<file path="src/rtl/pipelined_ripple_adder_if.sv">
`default_nettype none
// pipelined_ripple_adder_if: operand/result bundle with valid/ready on both sides. Rev 1.0
// The ovf wire and its modport entries exist only when PRA_OVERFLOW_EN is defined.
interface pipelined_ripple_adder_if #(
  parameter int N = 128
);
  logic         in_valid;
  logic         in_ready;
  logic [N-1:0] a;
  logic [N-1:0] b;
  logic         c_in;
  logic         sub;
  logic         out_valid;
  logic         out_ready;
  logic [N-1:0] sum;
  logic         c_out;
`ifdef PRA_OVERFLOW_EN
  logic         ovf;

  modport master (
    output in_valid, a, b, c_in, sub, out_ready,
    input  in_ready, out_valid, sum, c_out, ovf
  );

  modport slave (
    input  in_valid, a, b, c_in, sub, out_ready,
    output in_ready, out_valid, sum, c_out, ovf
  );
`else
  modport master (
    output in_valid, a, b, c_in, sub, out_ready,
    input  in_ready, out_valid, sum, c_out
  );

  modport slave (
    input  in_valid, a, b, c_in, sub, out_ready,
    output in_ready, out_valid, sum, c_out
  );
`endif
endinterface
`default_nettype wire

</file>
<file path="src/rtl/pipelined_ripple_adder.sv">
`default_nettype none
// pipelined_ripple_adder: N-bit add/sub, carry chain cut into STAGES registered slices. Rev 1.0
// Optional macro PRA_OVERFLOW_EN adds the registered signed-overflow output ovf.
module pipelined_ripple_adder #(
  parameter int N      = 128,
  parameter int STAGES = 4
) (
  input  wire                      clk,
  input  wire                      rst_n,
  pipelined_ripple_adder_if.slave  bus
);

  localparam int W = N / STAGES;

  logic         w_adv;
  logic [N-1:0] w_b_eff;

  // The whole pipe moves as one; a stalled output freezes every stage.
  assign w_adv        = !g_stage[STAGES-1].r_vld || bus.out_ready;
  assign w_b_eff      = bus.sub ? ~bus.b : bus.b;
  assign bus.in_ready = w_adv;

  for (genvar k = 0; k < STAGES; k++) begin : g_stage
    logic                 w_vld_in;
    logic                 w_cy_in;
    logic [W-1:0]         w_a;
    logic [W-1:0]         w_b;
    logic [W:0]           w_add;
    logic [(k+1)*W-1:0]   w_sum_nxt;
    logic                 r_vld;
    logic                 r_cy;
    logic [(k+1)*W-1:0]   r_sum;

    if (k == 0) begin : g_head
      assign w_vld_in  = bus.in_valid;
      assign w_cy_in   = bus.sub | bus.c_in;
      assign w_a       = bus.a[W-1:0];
      assign w_b       = w_b_eff[W-1:0];
      assign w_sum_nxt = w_add[W-1:0];
    end else begin : g_body
      assign w_vld_in  = g_stage[k-1].r_vld;
      assign w_cy_in   = g_stage[k-1].r_cy;
      assign w_a       = g_stage[k-1].g_skew.r_a[W-1:0];
      assign w_b       = g_stage[k-1].g_skew.r_b[W-1:0];
      assign w_sum_nxt = {w_add[W-1:0], g_stage[k-1].r_sum};
    end

    assign w_add = {1'b0, w_a} + {1'b0, w_b} + {{W{1'b0}}, w_cy_in};

    // Data registers only load on a real op, so bubbles leave the last result visible.
    always_ff @(posedge clk or negedge rst_n) begin
      if (!rst_n) begin
        r_vld <= 1'b0;
        r_cy  <= 1'b0;
        r_sum <= '0;
      end else if (w_adv) begin
        r_vld <= w_vld_in;
        if (w_vld_in) begin
          r_cy  <= w_add[W];
          r_sum <= w_sum_nxt;
        end
      end
    end

    // Unconsumed upper operand slices, shifted down one slice per stage.
    if (k < STAGES-1) begin : g_skew
      localparam int RW = (STAGES-1-k) * W;
      logic [RW-1:0] w_a_nxt;
      logic [RW-1:0] w_b_nxt;
      logic [RW-1:0] r_a;
      logic [RW-1:0] r_b;

      if (k == 0) begin : g_src_in
        assign w_a_nxt = bus.a[N-1:W];
        assign w_b_nxt = w_b_eff[N-1:W];
      end else begin : g_src_prev
        assign w_a_nxt = g_stage[k-1].g_skew.r_a[RW+W-1:W];
        assign w_b_nxt = g_stage[k-1].g_skew.r_b[RW+W-1:W];
      end

      always_ff @(posedge clk or negedge rst_n) begin
        if (!rst_n) begin
          r_a <= '0;
          r_b <= '0;
        end else if (w_adv && w_vld_in) begin
          r_a <= w_a_nxt;
          r_b <= w_b_nxt;
        end
      end
    end

`ifdef PRA_OVERFLOW_EN
    // Carry into the MSB is recovered from the MSB operand and sum bits.
    if (k == STAGES-1) begin : g_ovf
      logic r_ovf;

      always_ff @(posedge clk or negedge rst_n) begin
        if (!rst_n) begin
          r_ovf <= 1'b0;
        end else if (w_adv && w_vld_in) begin
          r_ovf <= w_add[W] ^ (w_a[W-1] ^ w_b[W-1] ^ w_add[W-1]);
        end
      end
    end
`endif
  end

  assign bus.out_valid = g_stage[STAGES-1].r_vld;
  assign bus.sum       = g_stage[STAGES-1].r_sum;
  assign bus.c_out     = g_stage[STAGES-1].r_cy;
`ifdef PRA_OVERFLOW_EN
  assign bus.ovf       = g_stage[STAGES-1].g_ovf.r_ovf;
`endif

endmodule
`default_nettype wire
</file>
<file path="src/flat_wrapper.sv">
// flat-port wrapper written by rule: the top's interface ports become plain ports
module pipelined_ripple_adder_flat 
#(
  parameter int N      = 128,
  parameter int STAGES = 4
)
  (clk, rst_n, bus_in_valid, bus_a, bus_b, bus_c_in, bus_sub, bus_out_ready, bus_in_ready, bus_out_valid, bus_sum, bus_c_out);
  pipelined_ripple_adder_if #(.N(N)) bus_i ();
  input  wire clk;
  input  wire rst_n;
  input wire logic [$bits(bus_i.in_valid)-1:0] bus_in_valid;
  input wire logic [$bits(bus_i.a)-1:0] bus_a;
  input wire logic [$bits(bus_i.b)-1:0] bus_b;
  input wire logic [$bits(bus_i.c_in)-1:0] bus_c_in;
  input wire logic [$bits(bus_i.sub)-1:0] bus_sub;
  input wire logic [$bits(bus_i.out_ready)-1:0] bus_out_ready;
  output wire logic [$bits(bus_i.in_ready)-1:0] bus_in_ready;
  output wire logic [$bits(bus_i.out_valid)-1:0] bus_out_valid;
  output wire logic [$bits(bus_i.sum)-1:0] bus_sum;
  output wire logic [$bits(bus_i.c_out)-1:0] bus_c_out;
  assign bus_i.in_valid = bus_in_valid;
  assign bus_i.a = bus_a;
  assign bus_i.b = bus_b;
  assign bus_i.c_in = bus_c_in;
  assign bus_i.sub = bus_sub;
  assign bus_i.out_ready = bus_out_ready;
  assign bus_in_ready = bus_i.in_ready;
  assign bus_out_valid = bus_i.out_valid;
  assign bus_sum = bus_i.sum;
  assign bus_c_out = bus_i.c_out;
  pipelined_ripple_adder #(.N(N), .STAGES(STAGES)) u_core (.clk(clk), .rst_n(rst_n), .bus(bus_i));
endmodule
</file>
<file path="config.mk">
export PLATFORM = asap7
export DESIGN_NAME = pipelined_ripple_adder_flat
export DESIGN_NICKNAME = d
export VERILOG_FILES = /design/src/rtl/pipelined_ripple_adder_if.sv /design/src/rtl/pipelined_ripple_adder.sv /design/src/flat_wrapper.sv
export SDC_FILE = /design/constraint.sdc
export NUM_CORES = 2
export LEC_CHECK = 0
export ABC_AREA = 1
export BUFFER_PORTS_ARGS = -buffer_cell BUFx2_ASAP7_75t_R
export CAP_MARGIN = 20
export CORE_MARGIN = 2
export CORE_UTILIZATION = 60
export CORNER = BC
export DETAILED_ROUTE_END_ITERATION = 16
export PLACE_DENSITY_LB_ADDON = 0.1
export RECOVER_POWER = 25
export SLEW_MARGIN = 20
export SYNTH_ARGS = -nofsm -noshare
export SYNTH_HDL_FRONTEND = slang
export SYNTH_SLANG_ARGS = --single-unit
export TNS_END_PERCENT = 10
</file>
<file path="constraint.sdc">
# times in ps, capacitances in fF
create_clock -name clk -period 807 [get_ports clk]
set_input_delay 161.4 -clock clk [delete_from_list [all_inputs] [get_ports clk]]
set_output_delay 161.4 -clock clk [all_outputs]
set_load 1 [all_outputs]
</file>
; After elaboration in Yosys (flattened, before gate mapping)
; Index checks and enable logic that the tools add are counted.
; W data, S select, Z words.
[totals]
register_bits = 712
word_cells = 38
[classes]
n_addsub = 8
muxes = 1
n_bitwise = 2
reduce_logical = 9
[op_table]
columns = op, count
row1 = $add A32 B32 Y33, 4
row2 = $add A33 B1 Y33, 4
row3 = $mux W128, 1
row4 = $not A128 Y128, 1
row5 = $reduce_and A2 Y1, 4
row6 = $logic_and A1 B1 Y1, 3
row7 = $logic_not A1 Y1, 1
row8 = $logic_or A1 B1 Y1, 1
row9 = $or A1 B1 Y1, 1

; Depth between registers and ports, before layout
[depth]
depth_word = 4
mapped_depth = 17
ltp_nobuf = 14

; Worst setup path after synthesis
; OpenSTA, ideal clock, no wires.
[synth_timing]
path_type = input to register
startpoint = in bus_sub
endpoint = reg u_core.g_stage[0].r_sum[16]
setup_ps = 15.3
t_arrival_ps = 472.3
setup_slack_ps = 319.4
path_stages = 14
path_buffers = 5
path_cell_list = BUFx6f > BUFx6f > BUFx3 > BUFx2 > BUFx2 > XNOR2x2 > FAx1 > FAx1 > OAI21x1 > AOI21x1 > INVx1 > AO21x1 > XOR2x2 > OAI21x1
[synth_via]
elab_chain_len = 3
word_cells_on_any_way = 4
classes_between = add/sub: 2 / mux: 1 / bitwise: 1
[synth_lines]
columns = element, line
row1 = from (decl), flat_wrapper.sv:15  ; input wire logic [$bits(bus_i.sub)-1:0] bus_sub;
row2 = $mux W128, pipelined_ripple_adder.sv:20  ; assign w_b_eff = bus.sub ? ~bus.b : bus.b;
row3 = $add A32 B32 Y33, pipelined_ripple_adder.sv:48  ; assign w_add = {1'b0, w_a} + {1'b0, w_b} + {{W{1'b0}}, w_cy_in};
row4 = $add A33 B1 Y33 (*), pipelined_ripple_adder.sv:48
row5 = to (signal assigned), pipelined_ripple_adder.sv:60  ; r_sum <= w_sum_nxt;
row6 = to (decl), pipelined_ripple_adder.sv:32  ; logic [(k+1)*W-1:0] r_sum;
; Every way passes the cells marked *; elsewhere a longest branch is shown, timed or not.
; A chain may end at the register's enable or synchronous reset.

; Worst setup path after layout
[layout_timing]
startpoint = in bus_out_ready
endpoint = reg u_core.g_stage[1].g_skew.r_a[40]
[layout_via]
elab_chain_len = 2
[layout_lines]
columns = element, line
row1 = from (decl), flat_wrapper.sv:16  ; input wire logic [$bits(bus_i.out_ready)-1:0] bus_out_ready;
row2 = $logic_or A1 B1 Y1, pipelined_ripple_adder.sv:19  ; assign w_adv = !g_stage[STAGES-1].r_vld || bus.out_ready;
row3 = $logic_and A1 B1 Y1, pipelined_ripple_adder.sv:85  ; end else if (w_adv && w_vld_in) begin
row4 = to (signal assigned), pipelined_ripple_adder.sv:86  ; r_a <= w_a_nxt;
row5 = to (decl), pipelined_ripple_adder.sv:70  ; logic [RW-1:0] r_a;
; Every way passes these cells.

==> impl_metrics.json <==
{
  "status": "finished with violations",
  "violations": "max-capacitance violations, max-slew violations",
  "async_flop_share_pct": 100,
  "ios": 393,
  "max_freq_ghz": 2.12,
  "cts_root_buf": "BUFx8",
  "netlist_area_sq_um": 603,
  "nFillCells": 5375,
  "first_iter_violations": 1149,
  "path_max_fanout": 55,
  "dr.pass1.iters": 4,
  "worst_pin_slew_ps": 426,
  "clockPowerShare_pct": 14.2,
  "comb_power_share_pct": 50.6,
  "grt_max_degree": 126,
  "swShare_pct": 40.7,
  "hp-class": "register to register",
  "io_buffers": 392,
  "path_clk_slew_ps": 16,
  "fin_cells": 5572,
  "drv_slew": 298,
  "p_sw_mw": 2.89,
  "antennaDiodeCount": 0,
  "rsz0062_at_grt": "no",
  "die_area_sq_um": 1280,
  "first_global_vias": 35000,
  "m3_length_um": 6150,
  "ys_ff_latch": 712,
  "arrival_ps": 528,
  "yosys_warnings": 1,
  "ant_nets": 0,
  "p_leak_nw": 324,
  "synth_top_area_cell": "DFFASRHQNx1",
  "yosysUniqueCellTypes": 37,
  "wl_m2_um": 4500,
  "core_area_sq_um": 991,
  "power_per_cell_area_nw_per_um2": 10500,
  "drt_wl_total_um": 12300,
  "route.m4.wl_um": 1290,
  "die-height_um": 35.7,
  "cts_tree": "built",
  "yosysMostFrequentCell": "AO21x1",
  "cts_setup_buffers": 0,
  "clock_path_buffers": 3,
  "nNetsFinal": 5523,
  "drive_gt1_share_pct": 20.0,
  "synth.area.top_cells": "DFFASRHQNx1 (45%), AO21x1 (11%), NOR2x1 (10%)",
  "fin_util_pct": 68.6,
  "dp.cells": 5500,
  "grt_first_pass_wirelength_um": 19000,
  "clock-sinks": 712,
  "grt_usage_pct": 11.4,
  "start_kind": "input port",
  "synth_ff_type": "DFFASRHQNx1",
  "cts_resized": 0,
  "avgSynthCellArea_sq_um": 0.142,
  "final_hold_viol_count": 0,
  "fin_ws_ps": 335,
  "ctsHoldBuffers": 0,
  "synth_seq_area_share_pct": 44.7,
  "fin_setup_tns_ps": 0,
  "start_util_pct": 60.9,
  "grt_overflow": 0,
  "intPower_mw": 4.22,
  "insertion_delay_ps": 78,
  "row_count": 116,
  "slew_headroom_pct": -33.3,
  "place.gp.congestion": 0.607,
  "cts-htree-levels": 2,
  "path_class": "input port to register",
  "vias_per_cell": 6.95,
  "cp.required_ps": 863,
  "power_mw": 7.11,
  "syn_to_final_growth_pct": 12.6,
  "post-place-ws_ps": 309,
  "hpwl_um": 9490,
  "drcViolationCount": 0,
  "min_period_ps": 472,
  "finalSetupViolations": 0,
  "wl_per_cell_um": 2.21,
  "fin_skew_ps": 9.07,
  "netlist_instances": 4259,
  "numCtsBuffers": 38,
  "die_w_um": 35.7,
  "max-vdd-ir-drop_uv": 4890,
  "yosysTopAreaCellShare_pct": 44.7,
  "vias": 38700,
  "finalCritPeriodShare_pct": 58.5,
  "drv_cap": 1,
  "synthTopCellsByCount": "AO21x1 (773), NOR2x1 (716), DFFASRHQNx1 (712)",
  "cp-end-kind": "register",
  "pwr-share-seq_pct": 35.2
}
registers in the layout, indices dropped and copies added (netlist names):
register and cells:
u_core.g_stage.r_cy 3, u_core.g_stage.r_sum 192, u_core.g_stage.g_skew.r_a 192, u_core.bus.out_valid 1, u_core.bus.sum 128, u_core.g_stage.r_vld 3, u_core.g_stage.g_skew.r_b 192, u_core.bus.c_out 1
power groups by stage:
stage / registers, mW / clock network (mW) / logic (mW)
floorplan: 2.45 / 0 / 3.11
global placement: 2.53 / 0 / 3.54
detailed placement: 2.53 / 0 / 3.58
CTS: 2.50 / 1.02 / 3.59
global route: 2.53 / 1.05 / 3.77
finish: 2.50 / 1.01 / 3.60
cells in the final DEF (no fill, tap or decap), types with 3 or more instances in the layout:
master,synthesis,final
AO21x1,773,773
NOR2x1,716,714
DFFASRHQNx1,712,712
TIEHIx1,1,712
INVx1,490,485
BUFx2,183,404
OAI21x1,343,343
NAND2x1,252,252
XOR2x2,220,220
AOI21x1,145,145
XNOR2x2,113,113
AND2x2,106,105
OA21x2,45,45
BUFx16f,0,40
AND3x1,23,23
NOR2x2,17,19
BUFx3,1,18
MAJx2,17,17
XOR2x1,15,15
BUFx8,0,15
NOR3x1,13,13
NAND2x2,12,12
AOI211x1,11,11
INVx2,10,10
INVx3,0,9
NAND3x1,9,9
FAx1,8,8
BUFx6f,2,8
OR2x2,6,6
BUFx12,0,6
XNOR2x1,3,3
AO221x1,3,3
layer usage:
metal | GRT usage [%] | share of wire [%] | vias to the layer above
M1 | - | - | 14800
M2 | 27.4 | 37 | 21600
M3 | 23.4 | 50 | 2102
M4 | 2.83 | 10 | 291
M5 | 2.16 | 3.2 | 0
M6 | 0 | 0 | 0
M7 | 0 | 0 | -
logic make-up (layout without fill, tap and decap cells):
group	after synthesis	in the layout	share of synthesized area, %
flip-flops	712	712	44.7
AO/OA/AOI/OAI	1325	1325	21.9
AND/OR/NAND/NOR	1155	1155	17.3
adder cells (fa/ha/maj)	25	25	0.640
buffers and inverters	690	1001	6.05
other	1	712	0.00725
XOR/XNOR	351	351	9.37
worst max-delay path, stage by stage:
cell	delay, ps
BUFx2	13
NOR2x1	28
NOR2x2	11
BUFx2	74
INVx3	96
BUFx6f	47
OAI21x1	20
final cells by class:
type / instances / area [sq um] / area share (%)
flip-flops and latches: 712 / 270 / 39.7
tie cells: 712 / 31.1 / 4.58
inverters: 500 / 22.2 / 3.26
clock inverters: 9 / 1.39 / 0.204
clock buffers: 59 / 15.2 / 2.24
repair buffers: 433 / 33.9 / 4.99
well taps: 291 / 8.49 / 1.25
multi-input cells: 2856 / 297 / 43.7
per-stage QoR:
step | hold slack (ps) | area [sq um]
floorplan | 36.8 | 635
global placement | 37.4 | 661
detailed placement | 37.7 | 662
CTS | 33.4 | 679
global route | 33.3 | 679
finish | 31.9 | 679
worst paths after layout:
check | from | endpoint | slack (ps) | cells after the start
min in group asynchronous | rst_n | u_core.g_stage[0].r_sum[31] | 125 | 1
setup / recovery | bus_out_ready | u_core.g_stage[1].g_skew.r_a[40] | 335 | 7
hold reg to reg | u_core.g_stage[0].g_skew.r_a[37] | u_core.g_stage[1].g_skew.r_a[5] | 32 | 1
setup reg to reg | u_core.bus.out_valid | u_core.g_stage[1].g_skew.r_a[40] | 369 | 6
hold / removal | u_core.g_stage[0].g_skew.r_a[37] | u_core.g_stage[1].g_skew.r_a[5] | 32 | 1
max in group asynchronous | rst_n | u_core.bus.sum[76] | 393 | 2
Note: power is estimated with default switching activity, not from simulation.
